The PDK used here is ASAP7 with modified .lib files: the timing, capacitance and power values were changed, while the .lef, .gds and wire RC files are unchanged. All results below are for the modified .lib, and differ from what the original PDK gives.

--- src/rtl/cache_policy_controller_multi_if.sv ---
// rtl/cache_policy_controller_multi_if.sv - request/response bundle for the replacement-policy controller
// Statistics outputs exist only when CACHE_POLICY_STATS_EN is defined.
interface cache_policy_controller_multi_if #(
    parameter int BW_ACCESS_ADDR     = 32,
    parameter int BW_CAPACITY_BLOCKS = 6
);
    logic [BW_ACCESS_ADDR-1:0]     access_addr_i;
    logic [BW_CAPACITY_BLOCKS-1:0] cache_addr_i;
    logic                          miss_i;
    logic                          hit_i;
    logic                          done_o;
    logic [BW_CAPACITY_BLOCKS-1:0] addr_o;
`ifdef CACHE_POLICY_STATS_EN
    logic [31:0]                   hit_count_o;
    logic [31:0]                   miss_count_o;

    modport master (
        output access_addr_i, cache_addr_i, miss_i, hit_i,
        input  done_o, addr_o, hit_count_o, miss_count_o
    );
    modport slave (
        input  access_addr_i, cache_addr_i, miss_i, hit_i,
        output done_o, addr_o, hit_count_o, miss_count_o
    );
`else
    modport master (
        output access_addr_i, cache_addr_i, miss_i, hit_i,
        input  done_o, addr_o
    );
    modport slave (
        input  access_addr_i, cache_addr_i, miss_i, hit_i,
        output done_o, addr_o
    );
`endif
endinterface

--- src/rtl/cache_policy_controller_multi.sv ---
// rtl/cache_policy_controller_multi.sv - set-associative replacement victim selector (FIFO / tree PLRU / LFSR random)
// Optional hit/miss statistics counters are enabled with macro CACHE_POLICY_STATS_EN.
module cache_policy_controller_multi #(
    parameter int          BW_ACCESS_ADDR    = 32,
    parameter int          N_CAPACITY_BLOCKS = 64,
    parameter int          N_WORDS_PER_BLOCK = 4,
    parameter int          ASSOCIATIVITY     = 4,
    parameter int          POLICY            = 0,
    parameter logic [15:0] LFSR_SEED         = 16'hACE1
) (
    input  logic                           clock_i,
    input  logic                           reset_i,
    cache_policy_controller_multi_if.slave bus
);
    localparam int BW_CAPACITY_BLOCKS = $clog2(N_CAPACITY_BLOCKS);
    localparam int BW_WAY             = $clog2(ASSOCIATIVITY);
    localparam int BW_SET             = $clog2(N_CAPACITY_BLOCKS / ASSOCIATIVITY);
    localparam int BW_WORDS_PER_BLOCK = $clog2(N_WORDS_PER_BLOCK);
    localparam int N_SETS             = N_CAPACITY_BLOCKS / ASSOCIATIVITY;
    localparam int BW_SET_IDX         = (BW_SET > 0) ? BW_SET : 1;
    localparam int N_NODES            = ASSOCIATIVITY - 1;

    logic [BW_SET_IDX-1:0]         miss_set;
    logic [BW_SET_IDX-1:0]         hit_set;
    logic [BW_WAY-1:0]             hit_way;
    logic [BW_WAY-1:0]             victim_way;
    logic [BW_CAPACITY_BLOCKS-1:0] next_addr;
    logic                          miss_fire;
    logic                          hit_fire;
    logic                          unused_inputs;

    // A hit arriving together with a miss is dropped; the miss wins.
    assign miss_fire = bus.miss_i;
    assign hit_fire  = bus.hit_i & ~bus.miss_i;
    assign hit_way   = bus.cache_addr_i[BW_CAPACITY_BLOCKS-1 -: BW_WAY];

    generate
        if (BW_SET > 0) begin : g_sets
            assign miss_set  = bus.access_addr_i[BW_WORDS_PER_BLOCK +: BW_SET];
            assign hit_set   = bus.cache_addr_i[BW_SET-1:0];
            assign next_addr = {victim_way, miss_set};
        end else begin : g_one_set
            assign miss_set  = '0;
            assign hit_set   = '0;
            assign next_addr = victim_way;
        end
    endgenerate

    assign unused_inputs = ^{bus.access_addr_i, bus.cache_addr_i, hit_fire, hit_set, hit_way};

    always_ff @(posedge clock_i or posedge reset_i) begin
        if (reset_i) begin
            bus.done_o <= 1'b0;
            bus.addr_o <= '0;
        end else begin
            bus.done_o <= miss_fire;
            if (miss_fire) begin
                bus.addr_o <= next_addr;
            end
        end
    end

    generate
        if (POLICY == 1) begin : g_plru
            logic [N_NODES-1:0] plru_tree [N_SETS];
            logic [N_NODES-1:0] tree_miss;
            logic [N_NODES-1:0] tree_hit;
            logic [BW_WAY-1:0]  plru_victim;

            // Walking the victim path and pointing each node away is a toggle of that node.
            always_comb begin
                logic [BW_WAY-1:0] node;
                logic              b;
                tree_miss   = plru_tree[miss_set];
                plru_victim = '0;
                node        = '0;
                b           = 1'b0;
                for (int lvl = 0; lvl < BW_WAY; lvl++) begin
                    b                           = tree_miss[node];
                    plru_victim[BW_WAY-1-lvl]   = b;
                    tree_miss[node]             = ~b;
                    node = BW_WAY'(2 * 32'(node) + 1 + 32'(b));
                end
            end

            always_comb begin
                logic [BW_WAY-1:0] node;
                logic              b;
                tree_hit = plru_tree[hit_set];
                node     = '0;
                b        = 1'b0;
                for (int lvl = 0; lvl < BW_WAY; lvl++) begin
                    b              = hit_way[BW_WAY-1-lvl];
                    tree_hit[node] = ~b;
                    node = BW_WAY'(2 * 32'(node) + 1 + 32'(b));
                end
            end

            always_ff @(posedge clock_i or posedge reset_i) begin
                if (reset_i) begin
                    for (int s = 0; s < N_SETS; s++) begin
                        plru_tree[s] <= '0;
                    end
                end else if (miss_fire) begin
                    plru_tree[miss_set] <= tree_miss;
                end else if (hit_fire) begin
                    plru_tree[hit_set] <= tree_hit;
                end
            end

            assign victim_way = plru_victim;
        end else if (POLICY == 2) begin : g_random
            logic [15:0] lfsr;

            // Right-shifting Galois form of x^16+x^14+x^13+x^11+1.
            always_ff @(posedge clock_i or posedge reset_i) begin
                if (reset_i) begin
                    lfsr <= LFSR_SEED;
                end else begin
                    lfsr <= {1'b0, lfsr[15:1]} ^ (lfsr[0] ? 16'hB400 : 16'h0000);
                end
            end

            assign victim_way = lfsr[BW_WAY-1:0];
        end else begin : g_fifo
            logic [BW_WAY-1:0] fifo_cnt [N_SETS];

            always_ff @(posedge clock_i or posedge reset_i) begin
                if (reset_i) begin
                    for (int s = 0; s < N_SETS; s++) begin
                        fifo_cnt[s] <= '0;
                    end
                end else if (miss_fire) begin
                    fifo_cnt[miss_set] <= fifo_cnt[miss_set] + BW_WAY'(1);
                end
            end

            assign victim_way = fifo_cnt[miss_set];
        end
    endgenerate

`ifdef CACHE_POLICY_STATS_EN
    logic [31:0] hit_cnt;
    logic [31:0] miss_cnt;

    always_ff @(posedge clock_i or posedge reset_i) begin
        if (reset_i) begin
            hit_cnt  <= '0;
            miss_cnt <= '0;
        end else begin
            if (hit_fire && (hit_cnt != 32'hFFFF_FFFF)) begin
                hit_cnt <= hit_cnt + 32'd1;
            end
            if (miss_fire && (miss_cnt != 32'hFFFF_FFFF)) begin
                miss_cnt <= miss_cnt + 32'd1;
            end
        end
    end

    assign bus.hit_count_o  = hit_cnt;
    assign bus.miss_count_o = miss_cnt;
`endif
endmodule
--- src/flat_wrapper.sv ---
// flat-port wrapper written by rule: the top's interface ports become plain ports
module cache_policy_controller_multi_flat 
#(
    parameter int          BW_ACCESS_ADDR    = 32,
    parameter int          N_CAPACITY_BLOCKS = 64,
    parameter int          N_WORDS_PER_BLOCK = 4,
    parameter int          ASSOCIATIVITY     = 4,
    parameter int          POLICY            = 0,
    parameter logic [15:0] LFSR_SEED         = 16'hACE1
)
  (clock_i, reset_i, bus_access_addr_i, bus_cache_addr_i, bus_miss_i, bus_hit_i, bus_done_o, bus_addr_o);
  cache_policy_controller_multi_if #(.BW_ACCESS_ADDR(BW_ACCESS_ADDR)) bus_i ();
  input  logic clock_i;
  input  logic reset_i;
  input wire logic [$bits(bus_i.access_addr_i)-1:0] bus_access_addr_i;
  input wire logic [$bits(bus_i.cache_addr_i)-1:0] bus_cache_addr_i;
  input wire logic [$bits(bus_i.miss_i)-1:0] bus_miss_i;
  input wire logic [$bits(bus_i.hit_i)-1:0] bus_hit_i;
  output wire logic [$bits(bus_i.done_o)-1:0] bus_done_o;
  output wire logic [$bits(bus_i.addr_o)-1:0] bus_addr_o;
  assign bus_i.access_addr_i = bus_access_addr_i;
  assign bus_i.cache_addr_i = bus_cache_addr_i;
  assign bus_i.miss_i = bus_miss_i;
  assign bus_i.hit_i = bus_hit_i;
  assign bus_done_o = bus_i.done_o;
  assign bus_addr_o = bus_i.addr_o;
  cache_policy_controller_multi #(.BW_ACCESS_ADDR(BW_ACCESS_ADDR), .N_CAPACITY_BLOCKS(N_CAPACITY_BLOCKS), .N_WORDS_PER_BLOCK(N_WORDS_PER_BLOCK), .ASSOCIATIVITY(ASSOCIATIVITY), .POLICY(POLICY), .LFSR_SEED(LFSR_SEED)) u_core (.clock_i(clock_i), .reset_i(reset_i), .bus(bus_i));
endmodule
--- config.mk ---
export PLATFORM = asap7
export DESIGN_NAME = cache_policy_controller_multi_flat
export DESIGN_NICKNAME = d
export VERILOG_FILES = /design/src/rtl/cache_policy_controller_multi_if.sv /design/src/rtl/cache_policy_controller_multi.sv /design/src/flat_wrapper.sv
export SDC_FILE = /design/constraint.sdc
export NUM_CORES = 1
export LEC_CHECK = 0
export ABC_CLOCK_PERIOD_IN_PS = 600
export BUFFER_PORTS_ARGS = -buffer_cell BUFx2_ASAP7_75t_R
export CORE_ASPECT_RATIO = 1.4
export CORE_UTILIZATION = 60
export CORNER = TC
export CTS_CLUSTER_SIZE = 25
export DETAILED_ROUTE_END_ITERATION = 10
export GPL_ROUTABILITY_DRIVEN = 0
export PLACE_DENSITY = 0.87
export SYNTH_ARGS = -nofsm -noshare
export SYNTH_HDL_FRONTEND = slang
export SYNTH_SLANG_ARGS = --single-unit
export TC_NLDM_LIB_FILES = /design/modified/asap7sc7p5t_AO_RVT_TT_nldm_211120.lib /design/modified/asap7sc7p5t_INVBUF_RVT_TT_nldm_220122.lib /design/modified/asap7sc7p5t_OA_RVT_TT_nldm_211120.lib /design/modified/asap7sc7p5t_SIMPLE_RVT_TT_nldm_211120.lib /design/modified/asap7sc7p5t_SEQ_RVT_TT_nldm_220123.lib
--- constraint.sdc ---
# times in ps, capacitances in fF
create_clock -name clock_i -period 600 [get_ports clock_i]
set_clock_uncertainty 5 [all_clocks]
set_input_delay 0 -clock clock_i [delete_from_list [all_inputs] [get_ports clock_i]]
set_output_delay 0 -clock clock_i [all_outputs]
set_load 0.5 [all_outputs]
--- asap7_excerpts/config.mk ---
# Some lines of asap7/config.mk
# A value set with ?= is a default, which the design's own settings replace.
export DONT_USE_CELLS          = *x1p*_ASAP7* *xp*_ASAP7*
export DONT_USE_CELLS          += SDF* ICG*
export IO_PLACER_H             ?= M4
export IO_PLACER_V             ?= M5
export PLACE_DENSITY ?= 0.60
export MIN_ROUTING_LAYER       ?= M2
export MIN_CLK_ROUTING_LAYER   ?= M4
export MAX_ROUTING_LAYER       ?= M7
--- asap7_excerpts/tech.lef ---
# Some lines of asap7/lef/asap7_tech_1x_201209.lef
LAYER M2
  TYPE ROUTING ;
  DIRECTION HORIZONTAL ;
  WIDTH 0.018 ;
  PITCH 0.045 0.036 ;
END M2
LAYER M3
  TYPE ROUTING ;
  DIRECTION VERTICAL ;
  PITCH 0.036 ;
  WIDTH 0.018 ;
END M3
LAYER M4
  TYPE ROUTING ;
  DIRECTION HORIZONTAL ;
  PITCH 0.048 ;
  WIDTH 0.024 ;
END M4
LAYER M5
  TYPE ROUTING ;
  DIRECTION VERTICAL ;
  PITCH 0.048 ;
  WIDTH 0.024 ;
END M5
LAYER M6
  TYPE ROUTING ;
  DIRECTION HORIZONTAL ;
  PITCH 0.064 ;
  WIDTH 0.032 ;
END M6
LAYER M7
  TYPE ROUTING ;
  DIRECTION VERTICAL ;
  PITCH 0.064 ;
  WIDTH 0.032 ;
  TYPE ROUTING ;
  DIRECTION VERTICAL ;
END M7
# Some lines of asap7/lef/asap7sc7p5t_28_R_1x_220121a.lef
SITE asap7sc7p5t
  CLASS CORE ;
  SIZE 0.054 BY 0.270 ;
END asap7sc7p5t
--- asap7_excerpts/setRC.tcl ---
# Some lines of asap7/setRC.tcl
# kohm/um and fF/um, for estimates until the routed wires are extracted.
set_layer_rc -layer M2 -resistance 4.62311E-02 -capacitance 1.84542E-01
set_layer_rc -layer M3 -resistance 3.63251E-02 -capacitance 1.53955E-01
set_layer_rc -layer M4 -resistance 2.03083E-02 -capacitance 1.89434E-01
set_layer_rc -layer M5 -resistance 1.93005E-02 -capacitance 1.71593E-01
set_layer_rc -layer M6 -resistance 1.18619E-02 -capacitance 1.76146E-01
set_layer_rc -layer M7 -resistance 1.25311E-02 -capacitance 1.47030E-01
set_wire_rc -signal -resistance 3.23151E-02 -capacitance 1.73323E-01
set_wire_rc -clock -resistance 5.13971E-02 -capacitance 1.44549E-01
--- asap7_excerpts/modified/cells.lib ---
/* modified .lib: these are not the original PDK's values */
/* Excerpt of the modified library that the flow read. It holds, for a selection of cell families,
   the type with the most total area after synthesis of the first run. It also covers part of the
   worst setup path after synthesis of the first run. Some of that path's arcs have their delay
   table, with only the index points near the path's slews and loads. Where several tables fit an
   arc's edges, the slowest sets its delay; tables that set no delay on this path are left out.
   Further tables are examples, with their first few index points only. All files have the units and
   conditions of the first. Everything else is left out. */
/* /design/modified/asap7sc7p5t_AO_RVT_TT_nldm_211120.lib (modified) */
library (asap7sc7p5t_AO_RVT_TT_nldm_211120) {
  delay_model : table_lookup;
  capacitive_load_unit (1,ff);
  leakage_power_unit : "1pW";
  time_unit : "1ps";
  voltage_unit : "1V";
  nom_voltage : 0.7;
  lu_table_template (delay_template_7x7_x1) {
    variable_1 : input_net_transition;
    variable_2 : total_output_net_capacitance;
  }
  cell (AO21x2_ASAP7_75t_R) {
    area : 0.10206;
    leakage_power () {
      value : 169.573;
    }
    pin (Y) {
      direction : output;
      function : "(A1 * A2) + (B)";
      timing () {
        related_pin : "A2";
        timing_sense : positive_unate;
        timing_type : combinational;
        cell_rise (delay_template_7x7_x1) {
          index_1 ("20, 40");
          index_2 ("1.44, 2.88, 5.76");
          values ( \
            "15.9199, 18.2972, 22.3528", \
            "19.3469, 21.7212, 25.8053" \
          );
        }
      }
    }
    pin (A1) {
      direction : input;
      capacitance : 0.506268;
      rise_capacitance : 0.506268;
      fall_capacitance : 0.499377;
    }
    pin (A2) {
      direction : input;
      capacitance : 0.520338;
      rise_capacitance : 0.520338;
      fall_capacitance : 0.519972;
    }
    pin (B) {
      direction : input;
      capacitance : 0.520926;
      rise_capacitance : 0.514337;
      fall_capacitance : 0.520926;
    }
  }
}
/* /design/modified/asap7sc7p5t_INVBUF_RVT_TT_nldm_220122.lib (modified) */
library (asap7sc7p5t_INVBUF_RVT_TT_nldm_211120) {
  lu_table_template (delay_template_7x7_x1) {
    variable_1 : input_net_transition;
    variable_2 : total_output_net_capacitance;
  }
  cell (BUFx2_ASAP7_75t_R) {
    area : 0.0729;
    leakage_power () {
      value : 150.069;
    }
    pin (Y) {
      direction : output;
      function : "A";
      timing () {
        related_pin : "A";
        timing_sense : positive_unate;
        timing_type : combinational;
        cell_rise (delay_template_7x7_x1) {
          index_1 ("5, 10, 20");
          index_2 ("1.44, 2.88");
          values ( \
            "8.91233, 10.6572", \
            "9.84786, 11.5561", \
            "11.548, 13.2678" \
          );
        }
      }
    }
    pin (A) {
      direction : input;
      capacitance : 0.603735;
      rise_capacitance : 0.603735;
      fall_capacitance : 0.60368;
    }
  }
  cell (INVx1_ASAP7_75t_R) {
    area : 0.04374;
    leakage_power () {
      value : 61.3906;
    }
    pin (Y) {
      direction : output;
      function : "!A";
      timing () {
        related_pin : "A";
        timing_sense : negative_unate;
        timing_type : combinational;
        cell_rise (delay_template_7x7_x1) {
          index_1 ("5, 10");
          index_2 ("0.72, 1.44");
          values ( \
            "5.45665, 7.77459", \
            "6.87249, 9.17656" \
          );
        }
      }
    }
    pin (A) {
      direction : input;
      capacitance : 0.526939;
      rise_capacitance : 0.526939;
      fall_capacitance : 0.5267;
    }
  }
}
/* /design/modified/asap7sc7p5t_OA_RVT_TT_nldm_211120.lib (modified) */
library (asap7sc7p5t_OA_RVT_TT_nldm_211120) {
  lu_table_template (delay_template_7x7_x1) {
    variable_1 : input_net_transition;
    variable_2 : total_output_net_capacitance;
  }
  cell (OA211x2_ASAP7_75t_R) {
    area : 0.11664;
    leakage_power () {
      value : 198.058;
    }
    pin (Y) {
      direction : output;
      function : "(A1 * B * C) + (A2 * B * C)";
      timing () {
        related_pin : "B";
        timing_sense : positive_unate;
        timing_type : combinational;
        when : "(A1 * A2 * C)";
        cell_fall (delay_template_7x7_x1) {
          index_1 ("5, 10");
          index_2 ("1.44, 2.88, 5.76");
          values ( \
            "27.3702, 30.4973, 35.5112", \
            "28.7316, 31.8849, 36.8693" \
          );
        }
      }
    }
    pin (A1) {
      direction : input;
      capacitance : 0.414878;
      rise_capacitance : 0.410655;
      fall_capacitance : 0.414878;
    }
    pin (A2) {
      direction : input;
      capacitance : 0.439372;
      rise_capacitance : 0.439153;
      fall_capacitance : 0.439372;
    }
    pin (B) {
      direction : input;
      capacitance : 0.33474;
      rise_capacitance : 0.33474;
      fall_capacitance : 0.329417;
    }
    pin (C) {
      direction : input;
      capacitance : 0.343786;
      rise_capacitance : 0.343786;
      fall_capacitance : 0.336478;
    }
  }
}
/* /design/modified/asap7sc7p5t_SIMPLE_RVT_TT_nldm_211120.lib (modified) */
library (asap7sc7p5t_SIMPLE_RVT_TT_nldm_211120) {
  lu_table_template (delay_template_7x7_x1) {
    variable_1 : input_net_transition;
    variable_2 : total_output_net_capacitance;
  }
  power_lut_template (power_template_7x7_x1) {
    variable_1 : input_transition_time;
    variable_2 : total_output_net_capacitance;
  }
  cell (AND2x2_ASAP7_75t_R) {
    area : 0.08748;
    leakage_power () {
      value : 191.726;
    }
    pin (Y) {
      direction : output;
      function : "(A * B)";
      timing () {
        related_pin : "A";
        timing_sense : positive_unate;
        timing_type : combinational;
        cell_rise (delay_template_7x7_x1) {
          index_1 ("5, 10, 20");
          index_2 ("1.44, 2.88, 5.76");
          values ( \
            "15.3048, 18.127, 23.0304", \
            "16.2589, 19.0726, 23.9947", \
            "18.0771, 20.886, 25.7956" \
          );
        }
      }
    }
    pin (A) {
      direction : input;
      capacitance : 0.478493;
      rise_capacitance : 0.478493;
      fall_capacitance : 0.465402;
    }
    pin (B) {
      direction : input;
      capacitance : 0.521059;
      rise_capacitance : 0.520765;
      fall_capacitance : 0.521059;
    }
  }
  cell (NAND2x1_ASAP7_75t_R) {
    area : 0.08748;
    leakage_power () {
      value : 82.112;
    }
    pin (Y) {
      direction : output;
      function : "(!A) + (!B)";
      timing () {
        related_pin : "A";
        timing_sense : negative_unate;
        timing_type : combinational;
        cell_fall (delay_template_7x7_x1) {
          index_1 ("20, 40");
          index_2 ("0.72, 1.44, 2.88");
          values ( \
            "8.29663, 10.2499, 13.7184", \
            "10.3135, 12.7211, 16.7755" \
          );
        }
      }
      internal_power () {
        related_pin : "B";
        rise_power (power_template_7x7_x1) {
          index_1 ("5, 10");
          index_2 ("0.72, 1.44, 2.88");
          values ( \
            "0.224918, 0.233865, 0.241112", \
            "0.21607, 0.22308, 0.231188" \
          );
        }
      }
    }
    pin (A) {
      direction : input;
      capacitance : 1.00008;
      rise_capacitance : 1.00008;
      fall_capacitance : 0.963511;
    }
    pin (B) {
      direction : input;
      capacitance : 1.00023;
      rise_capacitance : 0.998731;
      fall_capacitance : 1.00023;
    }
  }
  cell (NAND2x2_ASAP7_75t_R) {
    area : 0.1458;
    pin (Y) {
      direction : output;
      function : "(!A) + (!B)";
      timing () {
        related_pin : "A";
        timing_sense : negative_unate;
        timing_type : combinational;
        cell_rise (delay_template_7x7_x1) {
          index_1 ("10, 20");
          index_2 ("5.76, 11.52");
          values ( \
            "16.2942, 25.2515", \
            "19.138, 28.117" \
          );
        }
      }
    }
    pin (A) {
      direction : input;
      capacitance : 1.94127;
      rise_capacitance : 1.94127;
      fall_capacitance : 1.86602;
    }
    pin (B) {
      direction : input;
      capacitance : 2.05992;
      rise_capacitance : 2.05852;
      fall_capacitance : 2.05992;
    }
  }
  cell (NOR2x1_ASAP7_75t_R) {
    area : 0.08748;
    leakage_power () {
      value : 108.323;
    }
    pin (Y) {
      direction : output;
      function : "(!A * !B)";
      timing () {
        related_pin : "A";
        timing_sense : negative_unate;
        timing_type : combinational;
        cell_rise (delay_template_7x7_x1) {
          index_1 ("5, 10, 20");
          index_2 ("0.72, 1.44");
          values ( \
            "6.07748, 7.91469", \
            "7.06208, 8.91379", \
            "8.62534, 10.6858" \
          );
        }
      }
      internal_power () {
        related_pin : "B";
        rise_power (power_template_7x7_x1) {
          index_1 ("5, 10");
          index_2 ("0.72, 1.44");
          values ( \
            "0.25317, 0.258132", \
            "0.245144, 0.252778" \
          );
        }
      }
    }
    pin (A) {
      direction : input;
      capacitance : 0.921251;
      rise_capacitance : 0.886644;
      fall_capacitance : 0.921251;
    }
    pin (B) {
      direction : input;
      capacitance : 0.935806;
      rise_capacitance : 0.935806;
      fall_capacitance : 0.933533;
    }
  }
  cell (OR3x1_ASAP7_75t_R) {
    area : 0.08748;
    leakage_power () {
      value : 70.1384;
    }
    pin (Y) {
      direction : output;
      function : "(A) + (B) + (C)";
      timing () {
        related_pin : "A";
        timing_sense : positive_unate;
        timing_type : combinational;
        cell_rise (delay_template_7x7_x1) {
          index_1 ("5, 10");
          index_2 ("0.72, 1.44, 2.88");
          values ( \
            "8.51501, 10.4736, 14.1956", \
            "9.58746, 11.5423, 15.2703" \
          );
        }
      }
    }
    pin (A) {
      direction : input;
      capacitance : 0.668405;
      rise_capacitance : 0.668405;
      fall_capacitance : 0.666036;
    }
    pin (B) {
      direction : input;
      capacitance : 0.62496;
      rise_capacitance : 0.61217;
      fall_capacitance : 0.62496;
    }
    pin (C) {
      direction : input;
      capacitance : 0.625283;
      rise_capacitance : 0.611299;
      fall_capacitance : 0.625283;
    }
  }
  cell (TIEHIx1_ASAP7_75t_R) {
    area : 0.04374;
    leakage_power () {
      value : 0.903138;
    }
    pin (H) {
      direction : output;
      function : "1";
    }
  }
  cell (XOR2x1_ASAP7_75t_R) {
    area : 0.17496;
    leakage_power () {
      value : 273.844;
    }
    pin (Y) {
      direction : output;
      function : "(A * !B) + (!A * B)";
      timing () {
        related_pin : "A";
        timing_sense : positive_unate;
        timing_type : combinational;
        when : "!B";
        cell_rise (delay_template_7x7_x1) {
          index_1 ("10, 20, 40");
          index_2 ("2.88, 5.76");
          values ( \
            "23.4202, 32.9946", \
            "26.0777, 35.6669", \
            "29.9914, 39.5816" \
          );
        }
      }
    }
    pin (A) {
      direction : input;
      capacitance : 1.83799;
      rise_capacitance : 1.83799;
      fall_capacitance : 1.81836;
    }
    pin (B) {
      direction : input;
      capacitance : 1.84232;
      rise_capacitance : 1.84232;
      fall_capacitance : 1.79177;
    }
  }
}
/* /design/modified/asap7sc7p5t_SEQ_RVT_TT_nldm_220123.lib (modified) */
library (asap7sc7p5t_SEQ_RVT_TT_nldm_220123) {
  lu_table_template (delay_template_7x7) {
    variable_1 : input_net_transition;
    variable_2 : total_output_net_capacitance;
  }
  power_lut_template (passive_power_template_7x1) {
    variable_1 : input_transition_time;
  }
  cell (DFFASRHQNx1_ASAP7_75t_R) {
    area : 0.37908;
    leakage_power () {
      value : 190.446;
    }
    pin (QN) {
      direction : output;
      function : "IQN";
      timing () {
        related_pin : "CLK";
        timing_sense : non_unate;
        timing_type : rising_edge;
        cell_rise (delay_template_7x7) {
          index_1 ("5, 10, 20");
          index_2 ("1.44, 2.88, 5.76");
          values ( \
            "45.7428, 52.6513, 64.078", \
            "47.1384, 54.0516, 65.4791", \
            "49.8703, 56.7761, 68.1996" \
          );
        }
      }
    }
    pin (CLK) {
      direction : input;
      capacitance : 0.583253;
      rise_capacitance : 0.583253;
      fall_capacitance : 0.580981;
      internal_power () {
        when : "(!D * !RESETN * !SETN * !QN)";
        rise_power (passive_power_template_7x1) {
          index_1 ("5, 10");
          values ( \
            "0.320417, 0.31693" \
          );
        }
      }
    }
    pin (D) {
      direction : input;
      capacitance : 0.707716;
      rise_capacitance : 0.707716;
      fall_capacitance : 0.704031;
    }
    pin (RESETN) {
      direction : input;
      capacitance : 0.932135;
      rise_capacitance : 0.932135;
      fall_capacitance : 0.929028;
    }
    pin (SETN) {
      direction : input;
      capacitance : 1.36011;
      rise_capacitance : 1.35732;
      fall_capacitance : 1.36011;
    }
    ff (IQN,IQNN) {
      clear : "!SETN";
      clocked_on : "CLK";
      next_state : "!D";
      preset : "!RESETN";
    }
  }
}
(results with the modified .lib)
# Use of the excerpt's cells after synthesis of the first run
[synth_cell_usage] cell="DFFASRHQNx1" n=39 area_um2=14.784
[synth_cell_usage] cell="NOR2x1" n=32 area_um2=2.799
[synth_cell_usage] cell="NAND2x1" n=24 area_um2=2.100
[synth_cell_usage] cell="OA211x2" n=17 area_um2=1.983
[synth_cell_usage] cell="AO21x2" n=16 area_um2=1.633
[synth_cell_usage] cell="INVx1" n=27 area_um2=1.181
[synth_cell_usage] cell="AND2x2" n=13 area_um2=1.137
[synth_cell_usage] cell="BUFx2" n=9 area_um2=0.656
[synth_cell_usage] cell="XOR2x1" n=2 area_um2=0.350
[synth_cell_usage] cell="OR3x1" n=3 area_um2=0.262
[synth_cell_usage] cell="NAND2x2" n=1 area_um2=0.146
[synth_cell_usage] cell="TIEHIx1" n=1 area_um2=0.044
[synth_cell_usage] cell="other types (10)" n=44 area_um2=4.345
[synth_cell_usage] cell="total" n=228 area_um2=31.420

# Slew, load and delay along the worst setup path after synthesis of the first run
# OpenSTA, ideal clock, no wires.
[synth_path_start] kind="flip-flop to flip-flop" launch_clk_at_ps=0.0
[synth_arcs] cell="DFFASRHQNx1" pins="CLK to QN" edge_in_out="rise to rise" input_transition_ps=0.0 load_fF=1.89 cell_delay_ps=46.5 t_out_ps=46.5
[synth_arcs] cell="NAND2x1" pins="A to Y" edge_in_out="rise to fall" input_transition_ps=24.6 load_fF=0.33 cell_delay_ps=7.6 t_out_ps=54.1
[synth_arcs] cell="OA211x2" pins="B to Y" edge_in_out="fall to fall" input_transition_ps=6.2 load_fF=0.41 cell_delay_ps=25.5 t_out_ps=79.6
[synth_arcs] cell="OA33x2" pins="A2 to Y" edge_in_out="fall to fall" input_transition_ps=9.4 load_fF=2.36 cell_delay_ps=34.5 t_out_ps=114.1
[synth_arcs] cell="NAND2x2" pins="A to Y" edge_in_out="fall to rise" input_transition_ps=15.9 load_fF=7.33 cell_delay_ps=20.4 t_out_ps=134.5
[synth_arcs] cell="XOR2x1" pins="A to Y" edge_in_out="rise to rise" input_transition_ps=30.8 load_fF=4.08 cell_delay_ps=32.2 t_out_ps=166.7
[synth_arcs] cell="AO21x2" pins="A2 to Y" edge_in_out="rise to rise" input_transition_ps=36.4 load_fF=0.71 cell_delay_ps=17.5 t_out_ps=184.2
[synth_capture] t_arrival_ps=184.2 required_ps=580.1 slack_ps=395.9

(results with the modified .lib)
==> reports/metrics.cfg, run 1 <==
[power_and_ir_drop]
vdd_drop_max_mv=1.611
power_frac_clock=0.155
swShare=0.2926
leakage_nw=20.86
pwr-share-seq=0.504
powerDensity_nw_per_um2=7016
p_sw_w=0.00007411
power.internal_w=0.0001791
p_comb_frac=0.341

[drt]
firstDrtPassIters=3
num_vias=2123
drtIter0Drc=70
ant_nets=0
wl_um=523
avgRoutedWirePerCell_um=1.507
via_per_inst=6.118
route.detailed.drc=0

[die]
rows=31
dieHeight_um=10.56
start_util=0.6207
die_w_um=8.115
ios=49
die_area_sq_um=85.70
fp.coreArea_sq_um=50.62

[clock_tree]
cts_setup_buffers=0
cts_tree=built
path_clk_slew_ps=20
clock_sinks=39
clk_latency_ps=28
clockRootBuffer=BUFx2
cts.htree.levels=2
cts_buffers=5
post_cts_resized=0
cts_max_path_buffers=2

[sta]
finalSetupViolCount=0
hold_violations=0
hold_ws_ps=1.444
fmaxAchievable_mhz=4137
post-route-period-util=0.4029
post-route-min-period_ps=241.7
tightest_slew_ps=101.7
setup_tns_ps=0
relSlewSlack=0.6821
rsz0062_at_grt=false
maxSlewViolCount=0

[setup_path]
r2r_slack_ps=358
endpoint_kind=flop
path_class=flop to flop
arrival_ps=251
cp-start-kind=flop
required_ps=609
worst-path-max-fanout=18

[run]
drv_cap=0

[synth]
synth_warnings=1
ys_ff_latch=39
ys_types=22
syn_area_per_cell_sq_um=0.1378
netlist_instances=228
seq_area_frac_synth=0.4705
syn_area_sq_um=31.42

[cells_and_area]
n_antenna_cell=0
nNetsFinal=328
drive_gt1_frac=0.3088
area_growth_pct=14.90

[global_routing]
grt_pass1_wl_um=882
grt_use_total=0.08027
grt_overflow_total=0
grt_pass1_vias=1945
grt_start_max_net_pins=48

[placement]
dp_hpwl_um=356.3
portBuffers=13

[min_path]
min_path_type=input port to flop

[outcome]
outcome=completed

==> per-layer routing <==
| layer | global-route usage | wire (um) | vias to the layer above |
|---|---|---|---|
| M7 | 0 | 0 | - |
| M6 | 0 | 0 | 0 |
| M5 | 0.02064 | 9 | 0 |
| M4 | 0.02208 | 53 | 10 |
| M3 | 0.1763 | 278 | 134 |
| M2 | 0.1708 | 181 | 1158 |
| M1 | - | - | 821 |
==> layout make-up <==
cell class,count,area [sq um]
clock buffers,6,0.4374
fillers,260,14.52
inverters,28,1.239
multi-input cells,150,14.43
flip-flops and latches,39,14.78
well taps,62,1.808
tie cells,39,1.706
repair buffers,23,1.691
==> worst paths after layout <==
path                                                 from                          to  cells past startpoint
worst min register to register       u_core.bus.addr_o[5]        u_core.bus.addr_o[5]                      1
worst min-delay path                 bus_access_addr_i[2]   u_core.g_fifo.fifo_cnt[8]                      3
max in group asynchronous                         reset_i  u_core.g_fifo.fifo_cnt[12]                      6
min in group asynchronous                         reset_i  u_core.g_fifo.fifo_cnt[23]                      6
worst max register to register  u_core.g_fifo.fifo_cnt[8]  u_core.g_fifo.fifo_cnt[13]                      6
worst max-delay path            u_core.g_fifo.fifo_cnt[8]  u_core.g_fifo.fifo_cnt[13]                      6
==> power by group through the flow <==
stage	Clock, W	Combinational (W)	Sequential [W]
4_1_cts	0.0000398	0.0000860	0.000128
5_1_grt	0.0000418	0.0000904	0.000129
3_5_place_dp	0	0.0000845	0.000130
3_3_place_gp	0	0.0000836	0.000130
2_1_floorplan	0	0.0000774	0.000128
6_report	0.0000393	0.0000864	0.000128
==> what timing repair did <==
item,CTS,global route
setup endpoints to repair,0,0
hold buffers,8,1
hold endpoints to repair,49,1
==> per-stage QoR <==
| step | utilization | instance area [sq um] | instances | setup slack [ps] | power [W] |
|---|---|---|---|---|---|
| 3_5_place_dp | 0.6915 | 35.01 | 332 | 360.4 | 0.0002143 |
| 4_1_cts | 0.7117 | 36.03 | 346 | 360.4 | 0.0002536 |
| 6_report | 0.7131 | 36.10 | 347 | 358.3 | 0.0002533 |
| 2_1_floorplan | - | 33.08 | 266 | 395.9 | 0.0002058 |
| 3_3_place_gp | 0.6915 | 35.01 | 332 | 359.6 | 0.0002131 |
| 5_1_grt | 0.7131 | 36.10 | 347 | 350.8 | 0.0002612 |
==> Yosys cell counts <==
cell / number / area, sq um
AND3x1: 8 / 0.6998
AND5x1: 1 / 0.1166
AND2x2: 13 / 1.137
AO21x2: 16 / 1.633
NAND2x2: 1 / 0.1458
XOR2x1: 2 / 0.3499
BUFx12f: 1 / 0.2624
OR3x1: 3 / 0.2624
OR2x2: 1 / 0.08748
INVx1: 27 / 1.181
AND4x1: 4 / 0.4082
OA33x2: 2 / 0.2916
OA21x2: 8 / 0.8165
BUFx2: 9 / 0.6561
TIEHIx1: 1 / 0.04374
NAND2x1: 24 / 2.100
AOI21x1: 1 / 0.1166
NOR2x1: 32 / 2.799
INVx2: 1 / 0.05832
AO21x1: 17 / 1.487
DFFASRHQNx1: 39 / 14.78
OA211x2: 17 / 1.983
==> worst max-delay path, cell delays in order, from the launching register on <==
cell and delay [ps]:
DFFASRHQNx1 53, NAND2x1 8, OA211x2 29, OA33x2 35, NAND2x2 33, XOR2x1 42
AO21x2 20
==> cell usage in the layout, fill, tap and decap left out, drive strengths merged <==
master,n
BUF,29
AND2,13
AND4,4
NOR2,32
OR2,1
INV,28
TIEHI,39
DFFASRHQN,39
OR3,3
XOR2,2
OA21,8
NAND2,25
AND5,1
AND3,8
AO21,33
OA33,2
OA211,17
AOI21,1
==> sequential cells by signal, summed over array words and instances, names as in the netlist <==
| register | cells |
|---|---|
| u_core.bus.done_o | 1 |
| u_core.bus.addr_o | 6 |
| u_core.g_fifo.fifo_cnt | 32 |
==> logic make-up after synthesis <==
family	share of synthesized area
buffers and inverters	0.06868
xor gates and xnor gates	0.01114
AOI/OAI and AO/OA	0.2014
DFF	0.4705
other	0.001392
and+or+nand+nor	0.2469
(Power assumes the default switching activity.)
==> run 2, diff against run 1 <==
ABC_CLOCK_PERIOD_IN_PS = 220   (was 600)
CORE_UTILIZATION = 50   (was 60)
PLACE_DENSITY = 0.77   (was 0.87)
clock period = 220 ps   (was 600 ps; I/O delays follow)
(results with the modified .lib)
==> run 2 against run 1 <==
- routed wire length rose by 2.1%
- core utilization fell by 10 points
- cell area up 3.5%
- critical path depth grew 1
- cell count increased by 4.6%
- clock-buffer cell count unchanged
- largest cell class unchanged
- largest power group unchanged
==> reports/metrics.cfg, run 2 (same netlist as run 1, synthesis figures left out) <==
[setup_path]
cp-start-kind=flop  ; unchanged
crit_family=compound AO/OA/AOI/OAI gates  ; unchanged
path_class=flop to flop  ; unchanged
worst-path-max-fanout=8  ; was 18
required_ps=230  ; was 609 ps
crit_buf_inv=1  ; was 0
worstPathCellList=NAND2x1 -> OA211x2 -> OA33x2 -> NAND2x2 -> XOR2x1 -> BUFx6f -> AO21x2  ; was NAND2x1 -> OA211x2 -> OA33x2 -> NAND2x2 -> XOR2x1 -> AO21x2
crit_path_max_incr_delay_ps=54  ; was 53 ps
cpMaxStageDelayCell=DFFASRHQNx1  ; unchanged
arrival_ps=220  ; was 251 ps
endpoint_kind=flop  ; unchanged

[drt]
num_vias=2124  ; was 2123
drtIter0Drc=25  ; was 70
via_per_inst=5.851  ; was 6.118
firstDrtPassIters=4  ; was 3
ant_nets=0  ; unchanged
route.detailed.drc=0  ; unchanged
wl_um=534  ; was 523 um
avgRoutedWirePerCell_um=1.471  ; was 1.507 um

[placement]
dp_hpwl_um=383.8  ; was 356.3 um
portBuffers=13  ; unchanged
dpl_cell_area_sq_um=35.74  ; was 35.01 sq um
place_ws_ps=5.460  ; was 360.4 ps

[power_and_ir_drop]
power.total_w=0.0007271  ; was 0.0002533 W
swShare=0.2976  ; was 0.2926
powerDensity_nw_per_um2=19470  ; was 7016 nW/um^2
pwr-share-seq=0.478  ; was 0.504
p_sw_w=0.0002164  ; was 0.00007411 W
p_comb_frac=0.344  ; was 0.341
power.internal_w=0.0005107  ; was 0.0001791 W
leakage_nw=22.38  ; was 20.86 nW
vdd_drop_max_mv=3.889  ; was 1.611 mV
power_frac_clock=0.178  ; was 0.155

[sta]
hold_violations=0  ; unchanged
post-route-min-period_ps=210.5  ; was 241.7 ps
tightest_slew_ps=81.29  ; was 101.7 ps
maxSlewViolCount=0  ; unchanged
hold_ws_ps=3.007  ; was 1.444 ps
post-route-period-util=0.9570  ; was 0.4029
relSlewSlack=0.7460  ; was 0.6821
finalSetupViolCount=0  ; unchanged
rsz0062_at_grt=false  ; unchanged
fmaxAchievable_mhz=4750  ; was 4137 MHz
setup_tns_ps=0  ; unchanged
setup_ws_ps=9.470  ; was 358.3 ps

[cells_and_area]
final_cell_mix=DFFASRHQNx1 (39), TIEHIx1 (39), NOR2x1 (32)  ; unchanged
fillCellCount=342  ; was 260
regArea_sq_um=14.78  ; unchanged
nNetsFinal=336  ; was 328
largest_registers=u_core.g_fifo.fifo_cnt: 32 flops, u_core.bus.addr_o: 6 flops, u_core.bus.done_o: 1 flops  ; unchanged
multiInputGateArea_sq_um=14.43  ; unchanged
n_antenna_cell=0  ; unchanged
area_growth_pct=18.89  ; was 14.90%
fin_area_sq_um=37.35  ; was 36.10 sq um
largest_register=u_core.g_fifo.fifo_cnt  ; unchanged
largest_register_ff_count=32  ; unchanged
drive_gt1_frac=0.3322  ; was 0.3088

[clock_tree]
clk_latency_ps=29  ; was 28 ps
post_cts_resized=0  ; unchanged
clockRootBuffer=BUFx2  ; unchanged
path_clk_slew_ps=23  ; was 20 ps
cts_buffers=5  ; unchanged
cts_max_path_buffers=2  ; unchanged
cts_tree=built  ; unchanged
cts.htree.levels=2  ; unchanged
clock_sinks=39  ; unchanged

[die]
start_util=0.5153  ; was 0.6207
rows=34  ; was 31
die_area_sq_um=98.99  ; was 85.70 sq um
ios=49  ; unchanged
fp.coreArea_sq_um=60.97  ; was 50.62 sq um
die_w_um=8.699  ; was 8.115 um
dieHeight_um=11.38  ; was 10.56 um

[run]
drv_cap=0  ; unchanged

[min_path]
min_path_type=input port to flop  ; unchanged

[global_routing]
grt_overflow_total=0  ; unchanged
grt_use_total=0.07362  ; was 0.08027
grt_pass1_wl_um=928  ; was 882 um
grt_start_max_net_pins=40  ; was 48
grt_pass1_vias=2059  ; was 1945

[outcome]
outcome=completed  ; unchanged

[run 2: final cells by class]
type,instances,share of cell area
clock inverter,2,0.005074
tap,68,0.05308
tie,39,0.04567
clock buffer,6,0.01288
timing repair buffer,31,0.06792
sequential,39,0.3958
multi-input combinational,150,0.3864
inverter,28,0.03318
[run 2: through the flow]
stage / util / instances
detailed placement: 0.5861 / 343
finish: 0.6126 / 363
global placement: 0.5861 / 343
floorplan: - / 266
global route: 0.6126 / 363
CTS: 0.6102 / 362
[run 2: timing repair]
item / in CTS / in global routing
setup buffers: 0 / 1
endpoints found under the hold margin: 56 / 0
pin swaps: 1 / 1
cloned: 0 / 0
setup endpoints to repair: 1 / 8
hold buffers: 11 / 0
[run 2: worst paths after layout]
path / slack (ps) / from / depth (start not counted) / endpoint
min in group asynchronous: 4 / reset_i / 6 / u_core.g_fifo.fifo_cnt[6]
worst min register to register: 37 / u_core.bus.addr_o[5] / 1 / u_core.bus.addr_o[5]
max in group asynchronous: 177 / reset_i / 6 / u_core.g_fifo.fifo_cnt[27]
worst min-delay path: 3 / bus_access_addr_i[5] / 4 / u_core.g_fifo.fifo_cnt[4]
worst max register to register: 9 / u_core.g_fifo.fifo_cnt[26] / 7 / u_core.g_fifo.fifo_cnt[1]
worst max-delay path: 9 / u_core.g_fifo.fifo_cnt[26] / 7 / u_core.g_fifo.fifo_cnt[1]
[run 2: metal layers]
metal / vias up / GRT usage / share of wire / wire [um]
M5: 0 / 0.02076 / 0.017 / 9
M1: 839 / - / - / -
M4: 9 / 0.01692 / 0.071 / 38
M6: 0 / 0 / 0 / 0
M3: 93 / 0.1666 / 0.55 / 292
M7: - / 0 / 0 / 0
M2: 1183 / 0.1516 / 0.36 / 194
[run 2: worst reg2reg max path: stages (launching register included)]
cell and delay, ps:
DFFASRHQNx1 54, NAND2x1 8, OA211x2 27, OA33x2 37, NAND2x2 18, XOR2x1 23
BUFx6f 11, AO21x2 14
[run 2: power by group through the flow]
stage	logic (W)	registers, W	clock network [W]
final	0.000250	0.000348	0.000129
after global routing	0.000262	0.000352	0.000138
after CTS	0.000245	0.000348	0.000131
after detailed placement	0.000239	0.000354	0
after global placement	0.000237	0.000354	0
after floorplan	0.000211	0.000350	0
==> run 3, diff against run 2 <==
BUFFER_PORTS_ARGS = -buffer_cell BUFx3_ASAP7_75t_R   (was -buffer_cell BUFx2_ASAP7_75t_R)
(results with the modified .lib)
==> run 3 against run 2 <==
- sequential power about the same
- routed wire length rose by 5.4%
- power is 1.0% lower
- first-iteration DRC count is 60% lower
- worst hold slack got worse by 4.0 ps
- highest routed layer unchanged
- die area is the same
- sequential share of layout area unchanged
- non-clock buffer count rose by 1
- fmax fell by 0.92%
- combinational power about the same
- the run now ends with negative hold slack unresolved
- register-to-register slack worse by 2 ps
==> reports/metrics.cfg, run 3 (same netlist as run 1, synthesis figures left out) <==
[die]
start_util=0.5153  ; unchanged
dieHeight_um=11.38  ; unchanged
die_w_um=8.699  ; unchanged
ios=49  ; unchanged
fp.coreArea_sq_um=60.97  ; unchanged
die_area_sq_um=98.99  ; unchanged
rows=34  ; unchanged

[setup_path]
arrival_ps=222  ; was 220 ps
required_ps=230  ; about the same
endpoint_kind=flop  ; unchanged
cp-start-kind=flop  ; unchanged
worst-path-max-fanout=8  ; unchanged
path_class=flop to flop  ; unchanged

[global_routing]
grt_pass1_wl_um=918  ; was 928 um
grt_start_max_net_pins=42  ; was 40
grt_use_total=0.07365  ; was 0.07362
grt_pass1_vias=1958  ; was 2059
grt_overflow_total=0  ; unchanged

[drt]
firstDrtPassIters=2  ; was 4
ant_nets=0  ; unchanged
route.detailed.drc=0  ; unchanged
wl_um=563  ; was 534 um
num_vias=2163  ; was 2124
avgRoutedWirePerCell_um=1.547  ; was 1.471 um
drtIter0Drc=10  ; was 25
via_per_inst=5.942  ; was 5.851

[clock_tree]
clockRootBuffer=BUFx2  ; unchanged
clock_sinks=39  ; unchanged
cts_buffers=5  ; unchanged
cts.htree.levels=2  ; unchanged
cts_setup_buffers=0  ; unchanged
cts_max_path_buffers=2  ; unchanged
cts_tree=built  ; unchanged
clk_latency_ps=29  ; about the same
path_clk_slew_ps=22  ; was 23 ps

[power_and_ir_drop]
leakage_nw=22.43  ; was 22.38 nW
swShare=0.2935  ; was 0.2976
vdd_drop_max_mv=4.484  ; was 3.889 mV
p_sw_w=0.0002112  ; was 0.0002164 W
p_comb_frac=0.348  ; was 0.344
power_frac_clock=0.169  ; was 0.178
powerDensity_nw_per_um2=19270  ; was 19470 nW/um^2
power.internal_w=0.0005084  ; was 0.0005107 W
pwr-share-seq=0.483  ; was 0.478

[cells_and_area]
final_cell_mix=DFFASRHQNx1 (39), TIEHIx1 (39), NOR2x1 (32)  ; unchanged
fin_area_sq_um=37.35  ; unchanged
largest_registers=u_core.g_fifo.fifo_cnt: 32 flops, u_core.bus.addr_o: 6 flops, u_core.bus.done_o: 1 flops  ; unchanged
area_growth_pct=18.89  ; unchanged
largest_register_ff_count=32  ; unchanged
nNetsFinal=337  ; was 336
largest_register=u_core.g_fifo.fifo_cnt  ; unchanged
drive_gt1_frac=0.3345  ; was 0.3322
n_antenna_cell=0  ; unchanged

[run]
drv_cap=0  ; unchanged

[sta]
post-route-period-util=0.9658  ; was 0.9570
hold_ws_ps=-1.012  ; was 3.007 ps
hold_violations=2  ; was 0
post-route-min-period_ps=212.5  ; was 210.5 ps
fmaxAchievable_mhz=4706  ; was 4750 MHz
finalSetupViolCount=0  ; unchanged
relSlewSlack=0.7190  ; was 0.7460
tightest_slew_ps=89.92  ; was 81.29 ps
setup_tns_ps=0  ; unchanged
rsz0062_at_grt=false  ; unchanged
maxSlewViolCount=0  ; unchanged

[placement]
portBuffers=13  ; unchanged
dp_hpwl_um=379.7  ; was 383.8 um
dpl_cell_area_sq_um=35.81  ; was 35.74 sq um

[outcome]
violations=negative hold slack
outcome=finished, violations left  ; was completed

[min_path]
min_path_type=input port to async pin  ; was input port to flop

run 3: layer usage:
metal | vias to the layer above | track usage | wire [um]
M7 | - | 0 | 0
M6 | 0 | 0 | 0
M5 | 0 | 0.01899 | 10
M4 | 7 | 0.02064 | 46
M3 | 106 | 0.1591 | 306
M2 | 1208 | 0.1587 | 200
M1 | 842 | - | -
run 3: timing repair:
item | 4_1_cts | 5_1_grt
hold endpoints to repair | 60 | 0
resized for setup | 0 | 0
hold buffers | 13 | 0
run 3: path summary, 6_finish.rpt:
path                                                  from                    endpoint  slack, ps  cells after the start
worst max-delay path            u_core.g_fifo.fifo_cnt[24]   u_core.g_fifo.fifo_cnt[3]          8                      7
worst min-delay path                               reset_i   u_core.g_fifo.fifo_cnt[4]         -1                      6
worst max register to register  u_core.g_fifo.fifo_cnt[24]   u_core.g_fifo.fifo_cnt[3]          8                      7
worst min register to register        u_core.bus.addr_o[5]        u_core.bus.addr_o[5]         38                      1
max in group asynchronous                          reset_i  u_core.g_fifo.fifo_cnt[17]        178                      6
min in group clock_i                  bus_access_addr_i[4]   u_core.g_fifo.fifo_cnt[6]          3                      4
run 3: area by class of cell:
class                           count  area [sq um]
Tie cell                           39         1.706
Inverter                           28         1.239
Fill cell                         339         23.62
Clock inverter                      1       0.08748
Timing Repair Buffer               32         2.610
Tap cell                           68         1.983
Clock buffer                        7        0.5103
Multi-Input combinational cell    150         14.43
Sequential cell                    39         14.78
run 3: stage by stage:
step	setup WS [ps]	total power (W)	util	cells
2_1_floorplan	15.94	0.0005612	-	266
3_3_place_gp	14.72	0.0005957	0.5873	343
3_5_place_dp	15.74	0.0005982	0.5873	343
4_1_cts	10.60	0.0007217	0.6126	364
5_1_grt	4.589	0.0007423	0.6126	364
6_report	7.521	0.0007197	0.6126	364
run 3: power groups by stage:
stage | Clock (W) | Combinational, W | Sequential (W)
after detailed placement | 0 | 0.000244 | 0.000354
after global placement | 0 | 0.000242 | 0.000353
final | 0.000121 | 0.000250 | 0.000348
after floorplan | 0 | 0.000211 | 0.000350
after CTS | 0.000123 | 0.000250 | 0.000348
after global routing | 0.000130 | 0.000261 | 0.000351
run 3: critical path: stages (launching register included):
cell	delay, ps
DFFASRHQNx1	54
NAND2x1	9
OA211x2	29
OA33x2	36
NAND2x2	17
XOR2x1	20
BUFx3	12
AO21x2	14
